## src/rtl/bus_arb_pkg.sv

```systemverilog
// Shared types and helpers for bus_arbiter5: FSM state, requester count,
// mux5 select codes and the round-robin winner pick.
package bus_arb_pkg;

  typedef enum logic {IDLE, GRANT} state_e;

  localparam int NUM_REQ = 5;

  localparam logic [2:0] SEL_IN1 = 3'b000;
  localparam logic [2:0] SEL_IN2 = 3'b001;
  localparam logic [2:0] SEL_IN3 = 3'b010;
  localparam logic [2:0] SEL_IN4 = 3'b011;
  localparam logic [2:0] SEL_IN5 = 3'b100;

  // First set bit of req scanning upward from ptr, wrapping 4 -> 0.
  // Returns SEL_IN1 when nothing is requesting; callers test |req themselves.
  function automatic logic [2:0] rr_pick(input logic [NUM_REQ-1:0] req,
                                         input logic [2:0]         ptr);
    logic       found;
    logic [2:0] idx;
    rr_pick = SEL_IN1;
    found   = 1'b0;
    for (int i = 0; i < NUM_REQ; i++) begin
      idx = 3'((int'(ptr) + i) % NUM_REQ);
      if (!found && req[idx]) begin
        found   = 1'b1;
        rr_pick = idx;
      end
    end
  endfunction

  function automatic logic [2:0] rr_next(input logic [2:0] k);
    return (k == SEL_IN5) ? SEL_IN1 : k + 3'd1;
  endfunction

endpackage

```

## src/rtl/mux5.sv

```systemverilog
// Combinational 5:1 word mux for the shared operand/result bus.
module mux5
  import bus_arb_pkg::*;
#(
  parameter int WIDTH = 16
) (
  input  logic [WIDTH-1:0] in1,
  input  logic [WIDTH-1:0] in2,
  input  logic [WIDTH-1:0] in3,
  input  logic [WIDTH-1:0] in4,
  input  logic [WIDTH-1:0] in5,
  input  logic [2:0]       s,
  output logic [WIDTH-1:0] out
);

  always_comb begin
    out = '0;
    case (s)
      SEL_IN1: out = in1;
      SEL_IN2: out = in2;
      SEL_IN3: out = in3;
      SEL_IN4: out = in4;
      SEL_IN5: out = in5;
      default: out = '0;
    endcase
  end

endmodule

```

## src/rtl/bus_arbiter5.sv

```systemverilog
// Round-robin arbiter for the 5:1 bus: grants one requester at a time, drives mux5
// and registers the selected word. Define BUS_ARB_TIMEOUT_EN to bound locked ownership.
module bus_arbiter5
  import bus_arb_pkg::*;
#(
  parameter int WIDTH    = 16,
  parameter int MAX_HOLD = 8
) (
  input  logic               clk,
  input  logic               rst,
  input  logic [NUM_REQ-1:0] req,
  input  logic [NUM_REQ-1:0] lock,
  input  logic [WIDTH-1:0]   in1,
  input  logic [WIDTH-1:0]   in2,
  input  logic [WIDTH-1:0]   in3,
  input  logic [WIDTH-1:0]   in4,
  input  logic [WIDTH-1:0]   in5,
  output logic [2:0]         sel,
  output logic [NUM_REQ-1:0] gnt,
  output logic [WIDTH-1:0]   bus_out,
  output logic               bus_valid,
  output logic               timeout
);

  if (MAX_HOLD < 1) begin : g_bad_max_hold
    $error("bus_arbiter5: MAX_HOLD must be at least 1");
  end

  state_e             state_q, state_d;
  logic [2:0]         ptr_q, ptr_d;
  logic [2:0]         sel_q, sel_d;
  logic [NUM_REQ-1:0] gnt_q, gnt_d;
  logic [WIDTH-1:0]   bus_out_q;
  logic               bus_valid_q;
  logic [WIDTH-1:0]   mux_out;
  logic [2:0]         owner;
  logic [2:0]         pick_k;
  logic [NUM_REQ-1:0] lock_eff;
  logic [NUM_REQ-1:0] pending;
  logic               stay;
  logic               force_rel;

  // While granted, sel_q always names the owner.
  assign owner = sel_q;
  assign stay  = (state_q == GRANT) && req[owner] && lock_eff[owner];

`ifdef BUS_ARB_TIMEOUT_EN
  localparam int HOLD_W = (MAX_HOLD > 1) ? $clog2(MAX_HOLD) : 1;

  logic [HOLD_W-1:0]  hold_cnt_q, hold_cnt_d;
  logic [NUM_REQ-1:0] lock_ign_q, lock_ign_d;
  logic               timeout_q;

  // A requester that was force-released has its lock ignored for its next grant.
  assign lock_eff  = lock & ~lock_ign_q;
  assign force_rel = stay && (hold_cnt_q == HOLD_W'(MAX_HOLD - 1));
  assign timeout   = timeout_q;

  always_ff @(posedge clk) begin
    if (rst) begin
      hold_cnt_q <= '0;
      lock_ign_q <= '0;
      timeout_q  <= 1'b0;
    end else begin
      hold_cnt_q <= hold_cnt_d;
      lock_ign_q <= lock_ign_d;
      timeout_q  <= force_rel;
    end
  end
`else
  assign lock_eff  = lock;
  assign force_rel = 1'b0;
  assign timeout   = 1'b0;
`endif

  always_comb begin
    state_d = state_q;
    ptr_d   = ptr_q;
    sel_d   = sel_q;
    gnt_d   = gnt_q;
    pending = req & ~(5'b00001 << owner);
    pick_k  = rr_pick(req, ptr_q);
`ifdef BUS_ARB_TIMEOUT_EN
    hold_cnt_d = hold_cnt_q;
    lock_ign_d = lock_ign_q;
`endif
    case (state_q)
      IDLE: begin
        if (|req) begin
          gnt_d   = 5'b00001 << pick_k;
          sel_d   = pick_k;
          state_d = GRANT;
        end
      end
      GRANT: begin
        if (stay && !force_rel) begin
`ifdef BUS_ARB_TIMEOUT_EN
          hold_cnt_d = hold_cnt_q + HOLD_W'(1);
`endif
        end else begin
          // Release: the next winner is taken on this same edge, never the old owner.
          ptr_d  = rr_next(owner);
          pick_k = rr_pick(pending, ptr_d);
`ifdef BUS_ARB_TIMEOUT_EN
          hold_cnt_d = '0;
          lock_ign_d = force_rel ? (5'b00001 << owner)
                                 : (lock_ign_q & ~(5'b00001 << owner));
`endif
          if (|pending) begin
            gnt_d = 5'b00001 << pick_k;
            sel_d = pick_k;
          end else begin
            gnt_d   = '0;
            sel_d   = SEL_IN1;
            state_d = IDLE;
          end
        end
      end
      default: state_d = IDLE;
    endcase
  end

  always_ff @(posedge clk) begin
    if (rst) begin
      state_q     <= IDLE;
      ptr_q       <= SEL_IN1;
      sel_q       <= SEL_IN1;
      gnt_q       <= '0;
      bus_out_q   <= '0;
      bus_valid_q <= 1'b0;
    end else begin
      state_q     <= state_d;
      ptr_q       <= ptr_d;
      sel_q       <= sel_d;
      gnt_q       <= gnt_d;
      bus_out_q   <= mux_out;
      bus_valid_q <= (state_q == GRANT) && req[owner];
    end
  end

  mux5 #(.WIDTH(WIDTH)) u_mux5 (
    .in1 (in1),
    .in2 (in2),
    .in3 (in3),
    .in4 (in4),
    .in5 (in5),
    .s   (sel_q),
    .out (mux_out)
  );

  assign sel       = sel_q;
  assign gnt       = gnt_q;
  assign bus_out   = bus_out_q;
  assign bus_valid = bus_valid_q;

endmodule
```

## config.mk

```make
export PLATFORM = ihp-sg13g2
export DESIGN_NAME = bus_arbiter5
export DESIGN_NICKNAME = d
export VERILOG_FILES = /design/src/rtl/bus_arb_pkg.sv /design/src/rtl/mux5.sv /design/src/rtl/bus_arbiter5.sv
export SDC_FILE = /design/constraint.sdc
export NUM_CORES = 1
export LEC_CHECK = 0
export ABC_AREA = 1
export BUFFER_PORTS_ARGS = -buffer_cell sg13g2_buf_2
export CORE_ASPECT_RATIO = 1.5
export CORE_UTILIZATION = 55
export DETAILED_ROUTE_END_ITERATION = 8
export GPL_ROUTABILITY_DRIVEN = 0
export PLACE_DENSITY = 0.95
export SLEW_MARGIN = 20
export SYNTH_ARGS = -nofsm -noshare
export SYNTH_HDL_FRONTEND = slang
export SYNTH_SLANG_ARGS = --single-unit
```

## constraint.sdc

```tcl
create_clock -name clk -period 3.1 [get_ports clk]
set_clock_uncertainty 0.2 [all_clocks]
set_input_delay 0.155 -clock clk [delete_from_list [all_inputs] [get_ports clk]]
set_output_delay 0.155 -clock clk [all_outputs]
set_load 0.01 [all_outputs]
```

==> impl_metrics.env, run 1 <==
export IMPL_metal3_length_mm=7.10
export IMPL_clock_sink_count=28
export IMPL_synthTopCellsByArea="dfrbpq_1 28%, nand2_1 15%, a21oi_1 8.2%"
export IMPL_hold_viol=0
export IMPL_first_pass_iters=5
export IMPL_grt_overflow_total=0
export IMPL_period_needed_ns=2.51
export IMPL_vias_per_cell=6.79
export IMPL_clock_path_buffers=2
export IMPL_nFillCells=373
export IMPL_drv_fanout=0
export IMPL_grt_pass1_wl_mm=26.9
export IMPL_critical_path_startpoint_type="flip-flop"
export IMPL_yosysMostFrequentCell="nand2_1"
export IMPL_dp_cells=580
export IMPL_drt_wl_total_mm=18.2
export IMPL_cp_required_ns=2.98
export IMPL_setup_ws_ns=0.595
export IMPL_initial_core_util_pct=56.7
export IMPL_drive_above_1_share_pct=24.6
export IMPL_drv_slew=0
export IMPL_metal4_wirelength_mm=3.51
export IMPL_drtIter0Drc=638
export IMPL_ys_warnings_count=1
export IMPL_hp_class="in -> reg"
export IMPL_crit_type="reg -> reg"
export IMPL_grt_max_degree=9
export IMPL_synth_top_area_share_pct=27.6
export IMPL_ir_drop_uv=3200
export IMPL_setup_viol=0
export IMPL_grt_pass1_vias=3721
export IMPL_io_pins=118
export IMPL_synth_common_cells="106 x nand2_1, 45 x a21oi_1, 38 x inv_1, 38 x nor2_1, 28 x dfrbpq_1"
export IMPL_insertion_delay_ns=0.21
export IMPL_dpl_hpwl_mm=12.3
export IMPL_rsz0062_at_grt="no"
export IMPL_ys_flop_type="dfrbpq_1"
export IMPL_multiInputGateArea_mm2=0.00304
export IMPL_htreeDepth=2
export IMPL_nets=707
export IMPL_row_count=30
export IMPL_dpl_cell_area_mm2=0.00608
export IMPL_die_h_um=151
export IMPL_final_cell_area_mm2=0.00661
export IMPL_vias=4164
export IMPL_leakage_nw=189
export IMPL_yosysSeqAreaShare_pct=27.6
export IMPL_tightest_slew_ns=0.358
export IMPL_postSynthCellCount=442
export IMPL_synth_avg_cell_area_um2=11.3
export IMPL_worst_setup_path_end_kind="flip-flop"
export IMPL_crit_fanout=8
export IMPL_relSlewSlack_pct=85.7
export IMPL_core_area_mm2=0.00876
export IMPL_area_growth_pct=32.9
export IMPL_fp_dieW_um=113
export IMPL_synth_top_area_cell="dfrbpq_1"
export IMPL_fin_crit_sh_pct=80.8
export IMPL_wl_metal2_mm=7.55
export IMPL_status="finished clean"
export IMPL_taps=0
export IMPL_io_buffer_count=116
export IMPL_cts_tree="done"
export IMPL_synth_cell_types=32
export IMPL_place_ws_ns=0.951
export IMPL_synth_seq_cells=28
export IMPL_seq_area_mm2=0.00137
export IMPL_syn_area_mm2=0.00497
export IMPL_clock_root_buffer="buf_4"
export IMPL_grtUsageTotal_pct=14.3
export IMPL_drc=0
export IMPL_detail_route_wl_per_cell_um=29.7
export IMPL_antennaDiodeCount=0
export IMPL_maxCapViolCount=0
export IMPL_arrival_ns=2.39
export IMPL_instances_no_fill=613
export IMPL_power_density_mw_per_mm2=312
export IMPL_fmax_ghz=0.399
export IMPL_setup_tns_ns=0
export IMPL_die_area_mm2=0.0171
export IMPL_cts_inserted_buffers=5
export IMPL_clk_pin_slew_ns=0.06
export IMPL_drtAntennaViolNets=0
export IMPL_antenna_found_initial=0
## worst max-delay path, cell delays in order (launching register included)
cell	delay, ns
dfrbpq_1	0.21
inv_1	0.11
buf_1	0.23
nand2_2	0.21
inv_2	0.16
nor2_1	0.09
nor2b_1	0.12
nor3_1	0.19
nor2_1	0.09
nand3_1	0.09
nor2_1	0.05
nor2_1	0.07
nand3_1	0.23
nor2_1	0.12
nand2_1	0.08
nand2_1	0.05
nor2b_1	0.04
nor2b_1	0.04
## registers in the layout, indices dropped and copies added, names as in the netlist
| register | flops |
|---|---|
| state_q | 1 |
| ptr_q | 3 |
| bus_valid | 1 |
| sel | 3 |
| gnt | 4 |
| bus_out | 16 |
## area by class of cell
class / instances / area share, %
sequential: 28 / 20.8
clock buffer: 5 / 1.10
multi-input combinational: 343 / 45.9
inverter: 47 / 4.34
timing repair buffer: 161 / 24.7
tie: 29 / 3.18
## worst paths after layout
path,cells after the start,start,slack [ns],to
worst max register to register,17,sel[2],0.59,gnt[0]
worst max-delay path,17,sel[2],0.59,gnt[0]
worst min register to register,2,gnt[2],0.14,gnt[2]
worst min-delay path,3,in5[5],0.01,bus_out[5]
## kinds of logic (layout without fill, tap and decap cells)
kind of cell    Yosys count  count (layout)  synth area share, %
compound gates           99              99                 20.2
simple gates            242             242                 40.2
xor+xnor                  2               2                0.584
other cells               2              29                0.292
flops                    28              28                 27.6
buf+inv                  69             213                 11.1
## metrics by stage
stage / hold slack [ns] / util, % / total power, mW
6_report: 0.00967 / 75.4 / 2.06
5_1_grt: 0.00238 / 75.4 / 2.18
4_1_cts: 0.000626 / 75.4 / 1.96
3_5_place_dp: 0.126 / 69.4 / 1.75
3_3_place_gp: 0.125 / 69.4 / 1.71
2_1_floorplan: 0.00772 / - / 1.44
## what timing repair did
item,4_1_cts,5_1_grt
resized for setup,0,0
hold buffers,28,0
setup buffers,0,0
endpoints found under the hold margin,18,0
## placed cells by master, fill, tap and decap left out, drive strengths merged
cell         synthesis  final
nor3                 9      9
o21ai               17     17
nor4                 1      1
and2                 5      5
inv                 47     47
nor2                50     50
xnor2                2      2
dfrbpq              28     28
tielo                1      1
nand2              114    114
nor2b               22     22
a22oi               26     26
or2                  1      1
nand2b               4      4
buf                 22    138
tiehi                1     28
dlygate4sd3          0     28
nand4                8      8
or3                  1      1
nand3               25     25
nand3b               2      2
a221oi              11     11
a21oi               45     45
## per-layer routing
metal / part of all wire, % / track usage, % / vias up
Metal1: - / - / 1809
Metal2: 42 / 36.4 / 1877
Metal3: 39 / 18.1 / 466
Metal4: 19 / 5.21 / 12
Metal5: 0.12 / 0 / -
## power breakdown
part           total (mW)  switching (mW)  internal, mW
Sequential          0.681          0.0458         0.636
Clock               0.144          0.0843        0.0600
Combinational        1.24           0.784         0.454
Total                2.06           0.915          1.15
Power figures use the tool's default switching activity.
==> inputs of run 2 (changes only) <==
- CORE_UTILIZATION: 55 -> 52
- PLACE_DENSITY: 0.95 -> 0.94
- clock period: 3.1 -> 2.36 ns (I/O delays scaled with it)
==> run 2 against run 1 <==
  * Worst setup slack got worse by 0.50 ns
  * Power rose by 37%
  * Core utilization rose by 0.16 points
  * Routed wire length fell by 2.2%
  * Clock power rose by 37%
  * Critical path depth fell by 9
  * Global-route usage fell by 1.3 points
  * Critical endpoint is now bus_out[6]
  * Highest routed layer unchanged
==> impl_metrics.env, run 2 (synthesis gave the netlist of run 1 again) <==
export IMPL_drtAntennaViolNets=0
export IMPL_grt_pass1_wl_mm=25.7
export IMPL_clock_sink_count=28
export IMPL_antennaDiodeCount=0
export IMPL_critPathMaxStageDelay_ns=0.42
export IMPL_path_cells="buf_1 -> nand2_1 -> inv_1 -> buf_1 -> a22oi_1 -> dlygate4sd3_1 -> a21oi_1 -> dlygate4sd3_1"
export IMPL_leakage_nw=200
export IMPL_clock_path_buffers=2
export IMPL_metal4_wirelength_mm=2.90
export IMPL_crit_buf_inv=5
export IMPL_taps=0
export IMPL_row_count=31
export IMPL_largest_reg_flops=16
export IMPL_cts_inserted_buffers=5
export IMPL_initial_core_util_pct=53.6
export IMPL_io_buffer_count=116
export IMPL_nets=735
export IMPL_grt_overflow_total=0
export IMPL_drtIter0Drc=472
export IMPL_maxCapViolCount=0
export IMPL_io_pins=118
export IMPL_fp_dieW_um=115
export IMPL_dpl_cell_area_mm2=0.00609
export IMPL_dpl_hpwl_mm=12.0
export IMPL_htreeDepth=2
export IMPL_clk_pin_slew_ns=0.06
export IMPL_cp_slowest_cell="dlygate4sd3_1"
export IMPL_power_density_mw_per_mm2=403
export IMPL_cts_tree="done"
export IMPL_fmax_ghz=0.442
export IMPL_die_h_um=155
export IMPL_drt_wl_total_mm=17.8
export IMPL_final_cell_area_mm2=0.00701
export IMPL_drv_slew=0
export IMPL_status="finished clean"
export IMPL_tightest_slew_ns=0.378
export IMPL_crit_fanout=7
export IMPL_grt_pass1_vias=3627
export IMPL_metal3_length_mm=6.54
export IMPL_die_area_mm2=0.0178
export IMPL_cp_required_ns=2.23
export IMPL_detail_route_wl_per_cell_um=27.8
export IMPL_clock_root_buffer="buf_4"
export IMPL_p_total_mw=2.83
export IMPL_crit_type="reg -> reg"
export IMPL_drive_above_1_share_pct=24.2
export IMPL_setup_viol=0
export IMPL_crit_family="buffers and inverters"
export IMPL_antenna_found_initial=0
export IMPL_fin_crit_sh_pct=95.9
export IMPL_ir_drop_uv=4320
export IMPL_vias_per_cell=6.42
export IMPL_hp_class="in -> reg"
export IMPL_arrival_ns=2.14
export IMPL_final_common_cell="buf_2"
export IMPL_core_area_mm2=0.00928
export IMPL_final_cell_mix="118 x buf_2, 105 x nand2_1, 49 x dlygate4sd3_1, 45 x a21oi_1, 38 x inv_1"
export IMPL_critical_path_startpoint_type="flip-flop"
export IMPL_worst_setup_path_end_kind="flip-flop"
export IMPL_period_needed_ns=2.26
export IMPL_area_growth_pct=41.0
export IMPL_drc=0
export IMPL_drv_fanout=0
export IMPL_grtUsageTotal_pct=13.0
export IMPL_vias=4118
export IMPL_wl_metal2_mm=8.30
export IMPL_insertion_delay_ns=0.20
export IMPL_first_pass_iters=4
export IMPL_nFillCells=398
export IMPL_hold_viol=0
export IMPL_grt_max_degree=9
export IMPL_relSlewSlack_pct=84.9
export IMPL_setup_tns_ns=0
==> run 2: changes by cell type in the layout (fill, tap and decap cells not counted), sizes merged <==
cell         change
dlygate4sd3     +21
buf              +7
==> run 2: final timing paths <==
| path | from | end | slack [ns] | depth (start not counted) |
|---|---|---|---|---|
| max | sel[2] | bus_out[6] | 0.1 | 8 |
| min | req[4] | bus_valid | 0.01 | 3 |
| max reg2reg | sel[2] | bus_out[6] | 0.1 | 8 |
| min reg2reg | gnt[2] | gnt[2] | 0.15 | 2 |
==> run 2: through the flow <==
stage / utilization [%] / hold slack (ns) / cells / worst slack, ns
after floorplan: - / -0.0293 / 469 / 0.562
after global placement: 65.7 / 0.0870 / 582 / 0.399
after detailed placement: 65.7 / 0.0880 / 582 / 0.285
after CTS: 75.1 / 0.00745 / 636 / 0.114
after global routing: 75.6 / 0.0108 / 641 / -0.0832
final: 75.6 / 0.0119 / 641 / 0.0972
==> run 2: worst register-to-register path, stage by stage (launching register included) <==
cell and delay (ns):
dfrbpq_1 0.24, buf_1 0.19, nand2_1 0.13, inv_1 0.14
buf_1 0.21, a22oi_1 0.11, dlygate4sd3_1 0.41, a21oi_1 0.09
dlygate4sd3_1 0.42
==> run 2: layout make-up <==
class	instances	area, um^2	area share (%)
multi-input combinational	343	3040	43.4
timing repair buffer	189	2030	28.9
sequential	28	1370	19.6
inverter	47	287	4.09
tie	29	210	3.00
clock buffer	5	72.6	1.03
==> run 2: what timing repair did <==
item,4_1_cts,5_1_grt
setup buffers,0,5
hold buffers,49,0
endpoints found under the hold margin,20,0
resized for setup,0,4
endpoints found under the setup margin,0,14
==> run 2: report_power, final <==
part,switching [mW],internal (mW)
logic,1.01,0.718
clock network,0.117,0.0791
registers,0.0669,0.835
==> run 2: metal layers <==
metal,up-vias,share of wire (%),track usage [%]
Metal5,-,0.30,0
Metal4,12,16,2.92
Metal3,415,37,15.7
Metal2,1828,47,35.6
Metal1,1863,-,-
==> inputs of run 3 (changes only) <==
- ABC_AREA: 1 -> default
- CORE_UTILIZATION: 52 -> 54
==> run 3 against run 2 <==
  * Power increased by 3.3%
  * Sequential power increased by 2%
  * Clock power decreased by 7%
  * Flip-flop and latch count unchanged
  * Register-to-register slack improved by 0.02 ns
  * Highest routed layer unchanged
==> impl_metrics.env, run 3 <==
export IMPL_crit_type="reg -> reg"
export IMPL_power_density_mw_per_mm2=389
export IMPL_cts_tree="done"
export IMPL_grt_overflow_total=0
export IMPL_htreeDepth=2
export IMPL_arrival_ns=2.09
export IMPL_synth_common_cells="51 x a22oi_1, 45 x a21oi_1, 34 x nand2_1"
export IMPL_status="finished clean"
export IMPL_instances_no_fill=635
export IMPL_clock_path_buffers=2
export IMPL_maxCapViolCount=0
export IMPL_synth_avg_cell_area_um2=12.9
export IMPL_yosysMostFrequentCell="a22oi_1"
export IMPL_clock_sink_count=28
export IMPL_yosysSeqAreaShare_pct=23.9
export IMPL_drv_fanout=0
export IMPL_antenna_found_initial=0
export IMPL_final_common_cell="buf_2"
export IMPL_drive_above_1_share_pct=20.6
export IMPL_initial_core_util_pct=54.9
export IMPL_setup_viol=0
export IMPL_taps=0
export IMPL_ir_drop_uv=8470
export IMPL_grt_max_degree=9
export IMPL_synth_seq_cells=28
export IMPL_clock_root_buffer="buf_4"
export IMPL_synth_cell_types=36
export IMPL_relSlewSlack_pct=86.5
export IMPL_first_pass_iters=5
export IMPL_period_needed_ns=2.24
export IMPL_dpl_hpwl_mm=13.4
export IMPL_cts_inserted_buffers=5
export IMPL_fin_crit_sh_pct=95.0
export IMPL_leakage_nw=245
export IMPL_syn_area_mm2=0.00575
export IMPL_crit_fanout=8
export IMPL_crit_family="compound AO/OA/AOI/OAI gates"
export IMPL_nets=729
export IMPL_p_total_mw=2.92
export IMPL_drt_wl_total_mm=18.5
export IMPL_detail_route_wl_per_cell_um=29.2
export IMPL_setup_tns_ns=0
export IMPL_io_pins=118
export IMPL_synth_top_area_share_pct=23.9
export IMPL_synth_top_area_cell="dfrbpq_1"
export IMPL_path_cells="buf_1 -> mux2_1 -> mux2_1 -> o21ai_1 -> or2_1 -> a22oi_1 -> o21ai_1 -> a22oi_1 -> or3_1 -> a221oi_1"
export IMPL_critPathMaxStageDelay_ns=0.26
export IMPL_insertion_delay_ns=0.20
export IMPL_largest_reg_flops=16
export IMPL_grt_pass1_wl_mm=27.7
export IMPL_postSynthCellCount=447
export IMPL_drv_slew=0
export IMPL_critical_path_cell_count=10
export IMPL_hold_viol=0
export IMPL_crit_buf_inv=1
export IMPL_ys_warnings_count=1
export IMPL_grtUsageTotal_pct=12.8
export IMPL_worst_setup_path_end_kind="flip-flop"
export IMPL_synthTopCellsByArea="dfrbpq_1 24%, a22oi_1 9.6%, mux2_1 9.2%"
export IMPL_die_h_um=161
export IMPL_antennaDiodeCount=0
export IMPL_ys_flop_type="dfrbpq_1"
export IMPL_core_area_mm2=0.0105
export IMPL_area_growth_pct=30.7
export IMPL_grt_pass1_vias=3956
export IMPL_tightest_slew_ns=0.339
export IMPL_row_count=33
export IMPL_vias=4421
export IMPL_ff2ff_path_depth=10
export IMPL_fp_dieW_um=119
export IMPL_dp_cells=594
export IMPL_holdPathStages=4
export IMPL_drc=0
export IMPL_cp_slowest_cell="dfrbpq_1"
export IMPL_final_cell_mix="118 x buf_2, 51 x a22oi_1, 50 x buf_1, 45 x a21oi_1"
export IMPL_clk_pin_slew_ns=0.05
export IMPL_cp_required_ns=2.21
export IMPL_drtIter0Drc=450
export IMPL_die_area_mm2=0.0192
export IMPL_critical_path_startpoint_type="flip-flop"
export IMPL_drtAntennaViolNets=0
export IMPL_hp_class="in -> reg"
export IMPL_io_buffer_count=116
export IMPL_vias_per_cell=6.96
export IMPL_fmax_ghz=0.446
-- run 3: changes by cell type in the layout (fill, tap and decap cells not counted), moves of 15 or more --
| cell | before | now |
|---|---|---|
| nand2_1 | 105 | 34 |
| mux2_1 | 0 | 29 |
| buf_1 | 22 | 50 |
| a22oi_1 | 26 | 51 |
| or2_1 | 1 | 26 |
| inv_1 | 38 | 15 |
| dlygate4sd3_1 | 49 | 34 |
-- run 3: cells by family after synthesis --
logic type                Yosys count  synth area share [%]
muxes                              34                  12.5
DFF                                28                  23.9
buffers and inverters              62                  10.1
other                               2                 0.252
xor gates and xnor gates            1                 0.252
AOI/OAI and AO/OA                 140                  25.1
and+or+nand+nor                   180                  28.0
-- run 3: final cells by class --
cell class                      count  area, um^2
Fill cell                         466        2960
Tie cell                           29         210
Multi-Input combinational cell    355        3790
Sequential cell                    28        1370
Clock buffer                        5        72.6
Timing Repair Buffer              202        1990
Inverter                           16        88.9
-- run 3: metrics by stage --
stage / utilization [%] / cell area, um^2 / setup slack, ns / hold WS [ns]
global route: 71.8 / 7520 / -0.0267 / 0.0165
detailed placement: 65.6 / 6870 / 0.179 / 0.0728
global placement: 65.6 / 6870 / 0.325 / 0.0718
CTS: 71.6 / 7500 / 0.156 / 0.00199
floorplan: - / 5950 / 0.518 / 0.0582
finish: 71.8 / 7520 / 0.118 / 0.0148
-- run 3: timing repair --
item | in CTS | in global routing
gates resized for setup | 0 | 1
endpoints found under the setup margin | 0 | 3
hold buffers | 34 | 0
setup buffers | 0 | 2
hold endpoints to repair | 20 | 0
-- run 3: path summary, 6_finish.rpt --
check         start  slack [ns]         end
max          sel[1]        0.12      gnt[1]
min          in3[8]        0.01  bus_out[8]
max reg2reg  sel[1]        0.12      gnt[1]
min reg2reg  gnt[3]        0.11      gnt[3]
-- run 3: per-layer routing --
layer / wire, um / up-vias / GRT usage (%)
Metal5: 38 / - / 0
Metal3: 6830 / 424 / 15.3
Metal2: 8800 / 1999 / 35.6
Metal1: - / 1978 / -
Metal4: 2870 / 20 / 2.95
-- run 3: report_power, final --
part / internal (mW) / total, mW / switching [mW]
logic: 0.802 / 1.82 / 1.02
clock network: 0.0787 / 0.184 / 0.105
registers: 0.860 / 0.918 / 0.0581
total: 1.74 / 2.92 / 1.18
-- run 3: worst min-delay path, cell delays in order --
cell	delay, ns
buf_2	0.06
a22oi_1	0.07
or2_1	0.08
a21oi_1	0.06
